===== src/rtl/queue_wr_arbiter_if.sv =====
// Write-side bundle between NUM_REQ byte producers, the arbiter and the byte queue.
// master: producers plus queue full flag; slave: the arbiter.
interface queue_wr_arbiter_if #(
  parameter int NUM_REQ = 4
);
  logic [NUM_REQ-1:0]   req_valid;
  logic [8*NUM_REQ-1:0] req_data;
  logic [NUM_REQ-1:0]   req_last;
  logic [NUM_REQ-1:0]   req_ready;
  logic                 fifo_full;
  logic                 fifo_wr;
  logic [7:0]           fifo_data;

  modport master (
    output req_valid, req_data, req_last, fifo_full,
    input  req_ready, fifo_wr, fifo_data
  );

  modport slave (
    input  req_valid, req_data, req_last, fifo_full,
    output req_ready, fifo_wr, fifo_data
  );
endinterface


===== src/rtl/queue_wr_arbiter.sv =====
// Packet-granular round-robin arbiter for one byte-queue write port; grant 1 cycle after request, write same cycle as handshake.
// fifo_full stalls the owner without loss. Optional QUEUE_WR_ARB_STATS_EN adds packet/truncation counters.
module queue_wr_arbiter #(
  parameter int NUM_REQ = 4,
  parameter int MAX_PKT = 64
) (
  input  logic               clk,
  input  logic               rst,
  queue_wr_arbiter_if.slave  bus,
  output logic [NUM_REQ-1:0] grant,
  output logic               busy,
  output logic               err_trunc
`ifdef QUEUE_WR_ARB_STATS_EN
  ,
  output logic [15:0]        pkt_count,
  output logic [15:0]        trunc_count
`endif
);

  localparam int CNT_W = (MAX_PKT > 1) ? $clog2(MAX_PKT) : 1;
  localparam int IDX_W = $clog2(NUM_REQ);

  typedef enum logic {IDLE, XFER} state_t;

  state_t             state, state_nxt;
  logic [NUM_REQ-1:0] grant_nxt;
  logic [IDX_W-1:0]   owner, owner_nxt;
  logic [IDX_W-1:0]   last_grant, last_grant_nxt;
  logic [CNT_W-1:0]   byte_cnt, byte_cnt_nxt;
  logic               err_trunc_nxt;

  logic               sel_vld;
  logic [IDX_W-1:0]   sel_idx;
  logic [IDX_W:0]     cand;
  logic               in_xfer;
  logic               hs;
  logic               pkt_done;
  logic               pkt_trunc;

  assign in_xfer   = (state == XFER);
  assign busy      = in_xfer;
  assign hs        = rst & in_xfer & bus.req_valid[owner] & ~bus.fifo_full;
  assign pkt_done  = hs & bus.req_last[owner];
  assign pkt_trunc = hs & ~bus.req_last[owner] & (byte_cnt == CNT_W'(MAX_PKT - 1));

  assign bus.req_ready = (rst && in_xfer && !bus.fifo_full) ? grant : '0;
  assign bus.fifo_wr   = hs;
  assign bus.fifo_data = in_xfer ? bus.req_data[{owner, 3'b000} +: 8] : 8'h00;

  // Search starts just after the previous owner and wraps, so every requester gets a turn.
  always_comb begin
    sel_vld = 1'b0;
    sel_idx = '0;
    cand    = '0;
    for (int k = 1; k <= NUM_REQ; k++) begin
      cand = {1'b0, last_grant} + (IDX_W+1)'(k);
      if (cand >= (IDX_W+1)'(NUM_REQ)) cand = cand - (IDX_W+1)'(NUM_REQ);
      if (!sel_vld && bus.req_valid[cand[IDX_W-1:0]]) begin
        sel_vld = 1'b1;
        sel_idx = cand[IDX_W-1:0];
      end
    end
  end

  always_comb begin
    state_nxt      = state;
    grant_nxt      = grant;
    owner_nxt      = owner;
    last_grant_nxt = last_grant;
    byte_cnt_nxt   = byte_cnt;
    err_trunc_nxt  = 1'b0;
    case (state)
      IDLE: begin
        if (sel_vld) begin
          state_nxt    = XFER;
          grant_nxt    = NUM_REQ'(1) << sel_idx;
          owner_nxt    = sel_idx;
          byte_cnt_nxt = '0;
        end
      end
      XFER: begin
        if (hs) byte_cnt_nxt = byte_cnt + CNT_W'(1);
        if (pkt_done || pkt_trunc) begin
          state_nxt      = IDLE;
          grant_nxt      = '0;
          last_grant_nxt = owner;
          err_trunc_nxt  = pkt_trunc;
        end
      end
      default: state_nxt = IDLE;
    endcase
  end

  always_ff @(posedge clk) begin
    if (!rst) begin
      state      <= IDLE;
      grant      <= '0;
      owner      <= '0;
      last_grant <= IDX_W'(NUM_REQ - 1);
      byte_cnt   <= '0;
      err_trunc  <= 1'b0;
    end else begin
      state      <= state_nxt;
      grant      <= grant_nxt;
      owner      <= owner_nxt;
      last_grant <= last_grant_nxt;
      byte_cnt   <= byte_cnt_nxt;
      err_trunc  <= err_trunc_nxt;
    end
  end

`ifdef QUEUE_WR_ARB_STATS_EN
  always_ff @(posedge clk) begin
    if (!rst) begin
      pkt_count   <= '0;
      trunc_count <= '0;
    end else begin
      if (pkt_done)  pkt_count   <= pkt_count + 16'd1;
      if (pkt_trunc) trunc_count <= trunc_count + 16'd1;
    end
  end
`endif

endmodule


===== src/flat_wrapper.sv =====
// flat-port wrapper written by rule: the top's interface ports become plain ports
module queue_wr_arbiter_flat 
#(
  parameter int NUM_REQ = 4,
  parameter int MAX_PKT = 64
)
  (clk, rst, grant, busy, err_trunc, bus_req_valid, bus_req_data, bus_req_last, bus_fifo_full, bus_req_ready, bus_fifo_wr, bus_fifo_data);
  queue_wr_arbiter_if #(.NUM_REQ(NUM_REQ)) bus_i ();
  input  logic clk;
  input  logic rst;
  output logic [NUM_REQ-1:0] grant;
  output logic busy;
  output logic err_trunc;
  input wire logic [$bits(bus_i.req_valid)-1:0] bus_req_valid;
  input wire logic [$bits(bus_i.req_data)-1:0] bus_req_data;
  input wire logic [$bits(bus_i.req_last)-1:0] bus_req_last;
  input wire logic [$bits(bus_i.fifo_full)-1:0] bus_fifo_full;
  output wire logic [$bits(bus_i.req_ready)-1:0] bus_req_ready;
  output wire logic [$bits(bus_i.fifo_wr)-1:0] bus_fifo_wr;
  output wire logic [$bits(bus_i.fifo_data)-1:0] bus_fifo_data;
  assign bus_i.req_valid = bus_req_valid;
  assign bus_i.req_data = bus_req_data;
  assign bus_i.req_last = bus_req_last;
  assign bus_i.fifo_full = bus_fifo_full;
  assign bus_req_ready = bus_i.req_ready;
  assign bus_fifo_wr = bus_i.fifo_wr;
  assign bus_fifo_data = bus_i.fifo_data;
  queue_wr_arbiter #(.NUM_REQ(NUM_REQ), .MAX_PKT(MAX_PKT)) u_core (.clk(clk), .rst(rst), .bus(bus_i), .grant(grant), .busy(busy), .err_trunc(err_trunc));
endmodule

===== config.mk =====
export PLATFORM = asap7
export DESIGN_NAME = queue_wr_arbiter_flat
export DESIGN_NICKNAME = d
export VERILOG_FILES = /design/src/rtl/queue_wr_arbiter_if.sv /design/src/rtl/queue_wr_arbiter.sv /design/src/flat_wrapper.sv
export SDC_FILE = /design/constraint.sdc
export NUM_CORES = 1
export LEC_CHECK = 0
export BUFFER_PORTS_ARGS = -buffer_cell BUFx2_ASAP7_75t_R
export CAP_MARGIN = 20
export CELL_PAD_IN_SITES_DETAIL_PLACEMENT = 0
export CELL_PAD_IN_SITES_GLOBAL_PLACEMENT = 1
export CORE_ASPECT_RATIO = 1.2
export CORE_MARGIN = 2.5
export CORE_UTILIZATION = 40
export CORNER = BC
export DETAILED_ROUTE_END_ITERATION = 10
export PLACE_DENSITY_LB_ADDON = 0.1
export SETUP_SLACK_MARGIN = 30.0
export SLEW_MARGIN = 25
export SYNTH_ARGS = -nofsm -noshare
export SYNTH_HDL_FRONTEND = slang
export SYNTH_SLANG_ARGS = --single-unit

===== constraint.sdc =====
# times in ps, capacitances in fF
create_clock -name clk -period 320 [get_ports clk]
set_input_delay 32 -clock clk [delete_from_list [all_inputs] [get_ports clk]]
set_output_delay 32 -clock clk [all_outputs]
set_load 5 [all_outputs]

== After elaboration in Yosys (flattened, before gate mapping) ==
Cells that the tools add are included.

* Register bits after elaboration: 16
* Bits in latches: 0
* RAM bits: 0
* Memory bits (read-only): 0
* Bits of input ports: 43
* Output and inout port bits: 19
* Logic and storage cells: 89
* Memories kept: 0

* Add/subtract/negate cells: 9
* $mul: 0
* Divide/modulo/power cells: 0
* Magnitude comparators: 9
* Equality and inequality tests: 4
* Shifts and indexed selects: 2
* Mux-type cells: 35
* Bitwise gates (word level): 9
* Reduce and logical (&&, ||, !) cells: 15

{| class="wikitable"
|+ Operators with widths
! cell !! number
|-
| $shiftx A32 B6 Y8 || 1
|-
| $mux W2 || 8
|-
| $lt A2 B3 Y1 const B || 5
|-
| $bmux W1 S2 || 6
|-
| $ge A3 B3 Y1 const B || 4
|-
| $mux W1 || 12
|-
| $mux W4 || 3
|-
| $mux W6 || 2
|-
| $pmux W6 S2 || 1
|-
| $mux W8 || 1
|-
| $pmux W4 S2 || 1
|-
| $reduce_and A2 Y1 || 4
|-
| $sub A2 B1 Y2 const B || 4
|-
| $add A2 B2 Y3 const B || 2
|-
| $add A6 B1 Y6 const B || 1
|-
| $and A1 B1 Y1 || 6
|-
| $eq A6 B6 Y1 const B || 1
|-
| $logic_and A1 B1 Y1 || 5
|-
| $logic_not A1 Y1 || 4
|-
| $ne A2 B2 Y1 const B || 2
|-
| $shl A1 B2 Y4 const A || 1
|-
| $add A2 B1 Y3 const B || 1
|-
| $add A2 B3 Y3 const B || 1
|-
| $not A1 Y1 || 3
|-
| other kinds (4) || 4
|}

== Logic depth before layout (Yosys ltp) ==
Gate-level depths: netlist of the first run.

* Word-level depth: 18
* Gate-level depth with buffers: 7
* Depth with buffers taken out: 6

== Least setup slack after synthesis of the first run ==
OpenSTA, ideal clock, no wires.

* Kind: register -> output
* Start point: register u_core.owner[1]
* End point: output port bus_fifo_data[4]
* Arrival: 172.9 ps
* Data required time: 288.0 ps
* Setup slack: 115.1 ps
* Cell stages (with the launch flop): 7
* Path buffers: 2
* Cells stage by stage: DFFHQNx1 -> INVx1 -> BUFx3 -> BUFx2 -> AO21x1 -> OR2x2 -> OA211x2

* Longest elaborated chain between the ends: 2

{| class="wikitable"
|+ Ends and longest elaborated chain
! item !! RTL line !! RTL
|-
| start: declaration || queue_wr_arbiter.sv:27 || <nowiki>logic [IDX_W-1:0] owner, owner_nxt;</nowiki>
|-
| start signal: assignment || queue_wr_arbiter.sv:105 || <nowiki>owner <= owner_nxt;</nowiki>
|-
| $shiftx A32 B6 Y8 || queue_wr_arbiter.sv:48 || <nowiki>assign bus.fifo_data = in_xfer ? bus.req_data[{owner, 3'b000} +: 8] : 8'h00;</nowiki>
|-
| $mux W8 || queue_wr_arbiter.sv:48 ||
|-
| end: declaration || flat_wrapper.sv:20 || <nowiki>output wire logic [$bits(bus_i.fifo_data)-1:0] bus_fifo_data;</nowiki>
|}

No other way between the ends.

== Final worst setup path of the first run ==
* Start point: register u_core.owner[0]
* End point: output port bus_fifo_wr

* Longest elaborated chain between the ends: 4

{| class="wikitable"
|+ Ends and longest elaborated chain
! item !! RTL line !! RTL
|-
| $bmux W1 S2 || queue_wr_arbiter.sv:42 || <nowiki>assign hs = rst & in_xfer & bus.req_valid[owner] & ~bus.fifo_full;</nowiki>
|-
| $mux W1 (implied by the code) || queue_wr_arbiter.sv:42 ||
|-
| $and A1 B1 Y1 (2 in series) || queue_wr_arbiter.sv:42 ||
|-
| end: declaration || flat_wrapper.sv:19 || <nowiki>output wire logic [$bits(bus_i.fifo_wr)-1:0] bus_fifo_wr;</nowiki>
|}

No other way between the ends. The select of a mux whose other input is x is not followed.

==> results of run 1 <==
## logic make-up after synthesis
group / Yosys count / synth area share [%]
buf+inv: 31 / 8.34
flops: 16 / 23.4
simple gates: 65 / 30.7
compound gates: 64 / 37.5
## metrics by stage
step	std cells	worst slack, ps	util [%]	hold WS, ps
6_report	287	44.4	55.3	21.8
5_1_grt	287	34.0	55.3	22.1
4_1_cts	287	44.0	55.3	20.6
3_5_place_dp	283	82.8	54.6	44.1
3_3_place_gp	283	86.8	54.6	43.9
2_1_floorplan	176	115	-	42.9
## final timing paths
kind	startpoint	endpoint	cells past startpoint
setup / recovery	u_core.owner[0]$_SDFFE_PN0P_	bus_fifo_wr	5
hold / removal	rst	u_core.byte_cnt[5]$_SDFFE_PN0P_	2
setup reg to reg	u_core.owner[0]$_SDFFE_PN0P_	u_core.last_grant[1]$_SDFFE_PN1P_	5
hold reg to reg	u_core.byte_cnt[5]$_SDFFE_PN0P_	u_core.byte_cnt[5]$_SDFFE_PN0P_	2
## registers in the layout, summed over array words and instances (netlist names)
name	count
u_core.busy	1
u_core.byte_cnt	6
u_core.err_trunc	1
u_core.grant	4
u_core.last_grant	2
u_core.owner	2
## final cells by class
cell class / instances / area (um^2) / share of cell area [%]
well taps: 54 / 1.57 / 6.13
multi-input cells: 129 / 13.6 / 53.0
clock buffers: 4 / 0.335 / 1.31
repair buffers: 62 / 4.53 / 17.7
inverters: 22 / 0.977 / 3.80
flip-flops and latches: 16 / 4.67 / 18.2
## layer usage
layer	up-vias	global-route usage (%)	wire length, um
M7	-	0	0
M6	0	0	0
M5	0	3.13	61
M4	42	3.55	77
M3	119	9.15	254
M2	875	6.84	161
M1	730	-	-
## where the power goes
part	internal, mW	total (mW)	switching [mW]
Clock	0.0202	0.0454	0.0252
Combinational	0.0512	0.103	0.0515
Sequential	0.0799	0.0847	0.00475
Total	0.151	0.233	0.0814
## worst max-delay path: cells and delay by family (launching register included)
family / cells / cell delay [ps]
buf+inv: 3 / 77
flops: 1 / 67
simple gates: 1 / 42
compound gates: 1 / 20
## cells in the mapped netlist
| cell type | instances |
|---|---|
| BUFx3_ASAP7_75t_R | 2 |
| OAI21x1_ASAP7_75t_R | 2 |
| AND4x1_ASAP7_75t_R | 1 |
| OR2x6_ASAP7_75t_R | 1 |
| OR3x1_ASAP7_75t_R | 3 |
| DFFHQNx1_ASAP7_75t_R | 16 |
| AO32x1_ASAP7_75t_R | 5 |
| AOI21x1_ASAP7_75t_R | 3 |
| NAND2x2_ASAP7_75t_R | 1 |
| AO31x2_ASAP7_75t_R | 2 |
| OR5x1_ASAP7_75t_R | 1 |
| BUFx2_ASAP7_75t_R | 7 |
| NAND3x1_ASAP7_75t_R | 1 |
| AO21x1_ASAP7_75t_R | 24 |
| OR2x2_ASAP7_75t_R | 9 |
| INVx1_ASAP7_75t_R | 21 |
| OA31x2_ASAP7_75t_R | 2 |
| OR3x4_ASAP7_75t_R | 1 |
| OA211x2_ASAP7_75t_R | 17 |
| OR4x2_ASAP7_75t_R | 1 |
| NOR3x1_ASAP7_75t_R | 1 |
| INVx2_ASAP7_75t_R | 1 |
| AND2x2_ASAP7_75t_R | 27 |
| OR4x1_ASAP7_75t_R | 1 |
| AOI211x1_ASAP7_75t_R | 2 |
| OA21x2_ASAP7_75t_R | 5 |
| AND3x1_ASAP7_75t_R | 5 |
| NOR2x1_ASAP7_75t_R | 5 |
| AO211x2_ASAP7_75t_R | 2 |
| OR3x2_ASAP7_75t_R | 1 |
| NAND2x1_ASAP7_75t_R | 6 |
==> results.yml, run 1 <==
floorplan:
  dieArea_um2: 146
  die_width_um: 11.4
  core_um2: 46.5
  height_of_the_die_um: 12.7
  design.portCount: 62
  initial_utilization_pct: 42.9
  core.rowCount: 27
worst_hold_path:
  hold_path.class: "in -> reg"
sta:
  finClkSkew_ps: 2.52
  finalHoldViolations: 0
  rsz_0062_raised_after_global_routing: "no"
  clock.fmax_mhz: 3630
  period_minus_slack_ps: 276
  finalMaxSlewViolations: 0
  max-slew-margin-rel_pct: 66.3
  fin_setup_tns_ps: 0
  worst_slew_pin_slew_ps: 108
  finalSetupViolCount: 0
  final.period_utilization_pct: 86.1
setup_path:
  crit_path_cell_trace: "INVx1 -> AOI211x1 -> OR3x1 -> INVx2 -> BUFx2"
  path_max_fanout: 13
  critPathSlowestCell: "DFFHQNx1_ASAP7_75t_R"
  critPathKind: "reg -> out"
  critical-path-max-stage-delay_ps: 67
  worst_setup_path_end_kind: "output pin"
  worstPathRequired_ps: 288
  critical_path_arrival_ps: 244
  regToRegSetupSlack_ps: 89
  worstSetupStartpointType: "flip-flop"
logic_synthesis:
  biggest_area_contributors_in_the_synthesized_netlist: "DFFHQNx1_ASAP7_75t_R 23%, AND2x2_ASAP7_75t_R 12%, AO21x1_ASAP7_75t_R 11%"
  yosys.area.top_type_share_pct: 23.4
  synth_cells: 176
  synth.largest_area_cell: "DFFHQNx1_ASAP7_75t_R"
  synth_seq_cells: 16
  synth_warnings: 1
  yosysSeqAreaShare_pct: 23.4
  synth_area_um2: 19.9
  postSynthNetCount: 219
  avgSynthCellArea_um2: 0.113
  synth.distinct_cells: 31
run_status:
  status: "complete, no violations"
grt:
  pin_count_of_the_biggest_net_entering_global_routing: 24
  grt_first_pass_wirelength_um: 858
  global_route.overflow_total: 0
  grt.total_usage_pct: 4.58
  first_global_vias: 1797
layout:
  nets: 277
  area_growth_pct: 28.9
  antennaDiodeCount: 0
  fillerInstances: 276
  mostFrequentLayoutCells: "64 x BUFx2_ASAP7_75t_R, 27 x AND2x2_ASAP7_75t_R, 24 x AO21x1_ASAP7_75t_R"
  layout.cell_area.non_filler_um2: 25.7
  layout.cells.most_common: "BUFx2_ASAP7_75t_R"
  final_layout_size_suffix_gt1_share_pct: 58.4
clock_tree:
  cts_hold_buffers: 0
  cts_buffers: 3
  clkSlewWorstSetupHoldPaths_ps: 22
  ctsHtreeMaxLevel: 1
  insertion_delay_ps: 33
  cts_root_buffer: "BUFx2_ASAP7_75t_R"
  clockBufferDepth: 2
  cts.repair.resized: 0
  cts.sinks: 16
  postCtsSetupRepairBufs: 0
  cts_tree: "built"
placed_design:
  hpwlAfterDp_um: 479
  port_buffers: 61
  gpl.final_weighted_congestion: 0.504
  total_placed_instance_area_um2: 25.4
power:
  ir_drop_uv: 1570
  power_density_nw_per_um2: 9060
  finalPower_uw: 233
  power.leakage_nw: 16.3
detailed_routing:
  postRouteAntennaNets: 0
  vias: 1766
  drt_pre_antenna_iters: 3
  drt_iter0_markers: 23
  detail_route.vias_per_cell: 6.15
  detail_routed_net_length_per_standard_cell_um: 1.93
  route.final.wire_length_um: 555
  drc_errors: 0
run:
  max_cap_viols: 0
No activity file was read; power rests on OpenSTA's default activity.
==> run 2: changes to the inputs <==
ABC_AREA = 1   (was unset)
CORE_UTILIZATION = 41   (was 40)
PLACE_DENSITY_LB_ADDON = 0.08   (was 0.1)
==> run 2 against run 1 <==
Compared with the run above: synthesized cell count is 16% higher; worst hold slack gained 0.46 ps; die area increased by 5.9%; final cell count grew 11%; via count is 3.0% higher; highest routed layer unchanged.
==> results.yml, run 2 <==
setup_path:
  critPathKind: "reg -> out"
  worstPathRequired_ps: 288
  r2r_end: "u_core.byte_cnt[5]$_SDFFE_PN0P_"
  rr_startpoint: "u_core.last_grant[0]$_SDFFE_PN1P_"
  r2r_cells: 10
  worstSetupStartpointType: "flip-flop"
  critical_path_arrival_ps: 223
  regToRegSetupSlack_ps: 81
  worst_setup_path_end_kind: "output pin"
  path_max_fanout: 13
sta:
  final.period_utilization_pct: 79.7
  clock.fmax_mhz: 3920
  timing.hold.ws_ps: 22.3
  period_minus_slack_ps: 255
  max-slew-margin-rel_pct: 75.3
  finalMaxSlewViolations: 0
  worst_slew_pin_slew_ps: 79.1
  fin_setup_tns_ps: 0
  finalSetupViolCount: 0
  finalHoldViolations: 0
  finClkSkew_ps: 1.75
  rsz_0062_raised_after_global_routing: "no"
layout:
  fillerInstances: 350
  utilization_pct: 53.9
  antennaDiodeCount: 0
  area_growth_pct: 25.4
  layout.cells.most_common: "BUFx2_ASAP7_75t_R"
  nets: 307
  registers_with_the_most_flip_flops: "u_core.byte_cnt x6, u_core.grant x4"
  max_flop_register: "u_core.byte_cnt"
  largest_reg_flops: 6
  fin_cells: 320
  final_layout_size_suffix_gt1_share_pct: 51.5
  mostFrequentLayoutCells: "64 x BUFx2_ASAP7_75t_R, 47 x OA21x2_ASAP7_75t_R, 30 x NAND2x1_ASAP7_75t_R"
detailed_routing:
  drc_errors: 0
  m4RoutedLength_um: 50
  detail_route.wirelength.m2_um: 210
  drt_iter0_markers: 43
  detail_routed_net_length_per_standard_cell_um: 1.75
  routed-wl-m3_um: 246
  detail_route.vias_per_cell: 5.68
  route.final.wire_length_um: 560
  vias: 1819
  top_layer_used: "M5"
  drt_pre_antenna_iters: 3
  postRouteAntennaNets: 0
clock_tree:
  cts_hold_buffers: 0
  clockBufferDepth: 2
  cts_tree: "built"
  insertion_delay_ps: 32
  cts.sinks: 16
  clkSlewWorstSetupHoldPaths_ps: 20
  ctsHtreeMaxLevel: 1
  cts.repair.resized: 0
  cts_root_buffer: "BUFx2_ASAP7_75t_R"
  cts_buffers: 3
  postCtsSetupRepairBufs: 0
floorplan:
  initial_utilization_pct: 43.0
  dieArea_um2: 154
  design.portCount: 62
  die_width_um: 11.8
  height_of_the_die_um: 13.1
  core_um2: 52.4
  core.rowCount: 29
placed_design:
  port_buffers: 61
  placed_cells: 317
  gpl.final_weighted_congestion: 0.520
  hpwlAfterDp_um: 480
power:
  ir_drop_uv: 2410
  finalPower_uw: 289
  power_density_nw_per_um2: 10200
  power.leakage_nw: 17.7
logic_synthesis:
  synth.distinct_cells: 26
  async_flop_share_pct: 0
  synth_ff_type: "DFFHQNx1_ASAP7_75t_R"
  synth.largest_area_cell: "OA21x2_ASAP7_75t_R"
  synth_warnings: 1
  most_frequent_cells_after_synthesis: "47 x OA21x2_ASAP7_75t_R, 30 x NAND2x1_ASAP7_75t_R, 24 x INVx1_ASAP7_75t_R, 19 x NOR2x1_ASAP7_75t_R, 16 x DFFHQNx1_ASAP7_75t_R"
  postSynthNetCount: 247
  synth_area_um2: 22.5
  yosys.area.top_type_share_pct: 21.3
  biggest_area_contributors_in_the_synthesized_netlist: "OA21x2_ASAP7_75t_R 21%, DFFHQNx1_ASAP7_75t_R 21%, NAND2x1_ASAP7_75t_R 12%"
  synth_seq_cells: 16
  avgSynthCellArea_um2: 0.110
  synth_cells: 204
  yosysSeqAreaShare_pct: 20.7
  synthMostInstantiatedCell: "OA21x2_ASAP7_75t_R"
worst_hold_path:
  hold_path.class: "in -> reg"
  min-delay-start: "rst"
  timing.hold.worst_endpoint: "u_core.byte_cnt[5]$_SDFFE_PN0P_"
  min_path_cells: 3
grt:
  grt.total_usage_pct: 4.34
  first_global_vias: 1788
  global_route.overflow_total: 0
  pin_count_of_the_biggest_net_entering_global_routing: 22
  grt_first_pass_wirelength_um: 874
run:
  max_cap_viols: 0
run_status:
  status: "complete, no violations"
## run 2: cell types whose count changed in the layout (fill, tap and decap cells not counted), moves of 14 or more
cell                 change
NOR2x1_ASAP7_75t_R      +14
AO21x1_ASAP7_75t_R      -17
OA21x2_ASAP7_75t_R      +42
OA211x2_ASAP7_75t_R     -16
NAND2x1_ASAP7_75t_R     +24
AND2x2_ASAP7_75t_R      -22
## run 2: worst max-delay path by stage
stage	from	to	slack, ps
after global routing	u_core.owner[1]$_SDFFE_PN0P_	bus_fifo_data[0]	57
final	u_core.owner[1]$_SDFFE_PN0P_	bus_fifo_data[0]	65
after floorplan	u_core.last_grant[0]$_SDFFE_PN1P_	u_core.byte_cnt[5]$_SDFFE_PN0P_	112
after global placement	u_core.last_grant[0]$_SDFFE_PN1P_	u_core.byte_cnt[5]$_SDFFE_PN0P_	81
after detailed placement	u_core.last_grant[0]$_SDFFE_PN1P_	u_core.byte_cnt[5]$_SDFFE_PN0P_	78
after CTS	u_core.owner[1]$_SDFFE_PN0P_	bus_fifo_data[0]	64
## run 2: metal layers
layer  vias to the layer above  global-route usage [%]
M7                           -                       0
M6                           0                       0
M5                           0                    2.46
M4                          39                    1.85
M3                          86                    8.02
M2                         916                    8.93
M1                         778                       -
## run 2: stage by stage
step / setup WS [ps] / instance area (um^2)
after floorplan: 112 / 22.5
after global placement: 81.0 / 28.0
after detailed placement: 78.0 / 28.0
after CTS: 64.2 / 28.2
after global routing: 57.2 / 28.2
final: 64.9 / 28.2
## run 2: cells by family (layout without fill, tap and decap cells)
group | count (synthesis) | count (layout) | share of synthesized area, %
simple gates | 69 | 69 | 30.1
compound gates | 80 | 80 | 38.0
xor+xnor | 1 | 1 | 0.777
buf+inv | 38 | 96 | 10.4
flops | 16 | 16 | 20.7
## run 2: area by class of cell
cell class	instances	area, um^2	share of cell area, %
Clock buffer	3	0.219	0.774
Inverter	30	1.53	5.42
Multi-Input combinational cell	150	15.5	54.9
Sequential cell	16	4.67	16.5
Tap cell	58	1.69	5.99
Timing Repair Buffer	63	4.62	16.4
## run 2: power breakdown
part | leakage, nW | switching (mW) | total (mW) | internal (mW)
registers | 2.54 | 0.00798 | 0.0914 | 0.0834
clock network | 0.130 | 0.0238 | 0.0366 | 0.0128
logic | 15.1 | 0.0900 | 0.161 | 0.0713
## run 2: critical path, stage by stage (launching register included)
cell                  delay, ps
DFFHQNx1_ASAP7_75t_R         68
INVx1_ASAP7_75t_R            47
OA21x2_ASAP7_75t_R           23
OA21x2_ASAP7_75t_R           15
OA21x2_ASAP7_75t_R           15
BUFx2_ASAP7_75t_R            19
==> run 3: changes to the inputs <==
CORE_UTILIZATION = 38   (was 41)
clock period = 255 ps   (was 320 ps; I/O delays follow)
==> run 3 against run 2 <==
Compared with the run above: combinational power up 30%; register-to-register slack worse by 43 ps; worst setup slack worse by 29 ps; non-clock buffer count up 5; first-iteration DRC count down 65%; core utilization down 2.7 points; sequential share of layout area down 0.27 points; sequential power up 25%; count of clock-buffer cells in the layout up 1; clock skew up 1.0 ps; global-route usage about the same; sequential cell count unchanged; critical path type unchanged; highest routed layer unchanged.
==> results.yml, run 3 (synthesis gave the netlist of run 2 again) <==
run_status:
  status: "complete, no violations"
sta:
  max-slew-margin-rel_pct: 84.9
  fin_setup_tns_ps: 0
  worst_slew_pin_slew_ps: 48.2
  final.period_utilization_pct: 85.9
  clock.fmax_mhz: 4560
  period_minus_slack_ps: 219
  rsz_0062_raised_after_global_routing: "no"
  finalSetupViolCount: 0
  finClkSkew_ps: 2.77
  finalHoldViolations: 0
  finalMaxSlewViolations: 0
  timing.hold.ws_ps: 16.0
setup_path:
  critPathBufInv: 2
  critPathSlowestCell: "DFFHQNx2_ASAP7_75t_R"
  path_max_fanout: 21
  critPathKind: "reg -> out"
  worstSetupStartpointType: "flip-flop"
  cpLargestDelayFamily: "compound AO/OA/AOI/OAI gates"
  crit_path_frequent_cell: "OA21x2_ASAP7_75t_R"
  critical-path-max-stage-delay_ps: 53
  r2r_cells: 10
  critical_path_arrival_ps: 194
  worstPathRequired_ps: 230
  worst_setup_path_end_kind: "output pin"
  crit_cells: 5
  crit_path_cell_trace: "BUFx3 -> OA21x2 -> OA21x2 -> OA21x2 -> BUFx2"
run:
  max_cap_viols: 0
worst_hold_path:
  min_path_cells: 3
  hold_path.class: "in -> reg"
grt:
  grt_first_pass_wirelength_um: 912
  global_route.overflow_total: 0
  pin_count_of_the_biggest_net_entering_global_routing: 22
  first_global_vias: 1842
  grt.total_usage_pct: 4.31
layout:
  utilization_pct: 51.2
  registers_with_the_most_flip_flops: "u_core.byte_cnt x6, u_core.grant x4"
  antennaDiodeCount: 0
  sequential_cell_area_um2: 4.69
  area_growth_pct: 28.3
  mostFrequentLayoutCells: "64 x BUFx2_ASAP7_75t_R, 47 x OA21x2_ASAP7_75t_R, 30 x NAND2x1_ASAP7_75t_R"
  nets: 312
  max_flop_register: "u_core.byte_cnt"
  layout.cell_area.non_filler_um2: 28.9
  largest_reg_flops: 6
  final_layout_size_suffix_gt1_share_pct: 53.7
  layout.cells.most_common: "BUFx2_ASAP7_75t_R"
  multi_input_comb_area_um2: 15.5
  fillerInstances: 365
floorplan:
  dieArea_um2: 162
  core.rowCount: 30
  height_of_the_die_um: 13.4
  core_um2: 56.4
  die_width_um: 12.0
  initial_utilization_pct: 39.9
  design.portCount: 62
clock_tree:
  cts_buffers: 3
  clkSlewWorstSetupHoldPaths_ps: 23
  insertion_delay_ps: 33
  clockBufferDepth: 2
  cts_tree: "built"
  ctsHtreeMaxLevel: 1
  cts.sinks: 16
  cts_root_buffer: "BUFx2_ASAP7_75t_R"
  cts_hold_buffers: 0
power:
  power.leakage_nw: 18.4
  clkPwrFrac_pct: 15.1
  switching_share_pct: 41.2
  power_density_nw_per_um2: 13200
  finalPower_uw: 381
  switching_power_uw: 157
  power_frac_seq_pct: 29.9
  combinationalPowerShare_pct: 55.0
  ir_drop_uv: 2620
  p_int_uw: 224
detailed_routing:
  route.final.wire_length_um: 577
  postRouteAntennaNets: 0
  drc_errors: 0
  vias: 1881
  detail_route.vias_per_cell: 5.73
  drt_iter0_markers: 15
  detail_routed_net_length_per_standard_cell_um: 1.76
  drt_pre_antenna_iters: 2
placed_design:
  gpl.final_weighted_congestion: 0.541
  hpwlAfterDp_um: 498
  total_placed_instance_area_um2: 28.4
  port_buffers: 61
## run 3: area by class of cell
class	count	area share [%]
Multi-Input combinational cell	150	53.7
Timing Repair Buffer	68	17.5
Sequential cell	16	16.2
Tap cell	60	6.05
Inverter	30	5.35
Clock buffer	4	1.16
## run 3: repair_timing
action,4_1_cts,5_1_grt
gates resized for setup,1,2
setup buffers,0,1
endpoints found under the hold margin,0,0
pin swaps,0,1
setup endpoints to repair,8,9
## run 3: worst min-delay path: cells and delay by family
family	cells	cell delay, ps
buf+inv	1	20
simple gates	1	6
compound gates	1	9
## run 3: through the flow
stage               setup slack, ps  instances
finish                         35.9        328
global route                   30.2        328
CTS                            31.5        327
detailed placement             35.6        323
global placement               37.4        323
floorplan                      47.3        204
## run 3: layer usage
| layer | part of all wire, % | vias up | wire [um] | GRT usage [%] |
|---|---|---|---|---|
| M7 | 0 | - | 0 | 0 |
| M6 | 0 | 0 | 0 | 0 |
| M5 | 10 | 0 | 60 | 2.08 |
| M4 | 7.8 | 43 | 45 | 1.96 |
| M3 | 43 | 83 | 246 | 8.14 |
| M2 | 39 | 966 | 224 | 8.85 |
| M1 | - | 789 | - | - |
## run 3: power groups by stage
stage               sequential [mW]  combinational (mW)  clock (mW)
floorplan                     0.114               0.171           0
global placement              0.117               0.210           0
detailed placement            0.117               0.210           0
CTS                           0.114               0.210      0.0592
global route                  0.115               0.220      0.0621
finish                        0.114               0.209      0.0576
## run 3: path summary, 6_finish.rpt
kind                                     start                         endpoint  slack [ps]
min reg2reg    u_core.byte_cnt[1]$_SDFFE_PN0P_  u_core.byte_cnt[1]$_SDFFE_PN0P_          46
max               u_core.owner[0]$_SDFFE_PN0P_                 bus_fifo_data[6]          36
min                                        rst  u_core.byte_cnt[5]$_SDFFE_PN0P_          16
max reg2reg  u_core.last_grant[0]$_SDFFE_PN1P_  u_core.byte_cnt[5]$_SDFFE_PN0P_          38
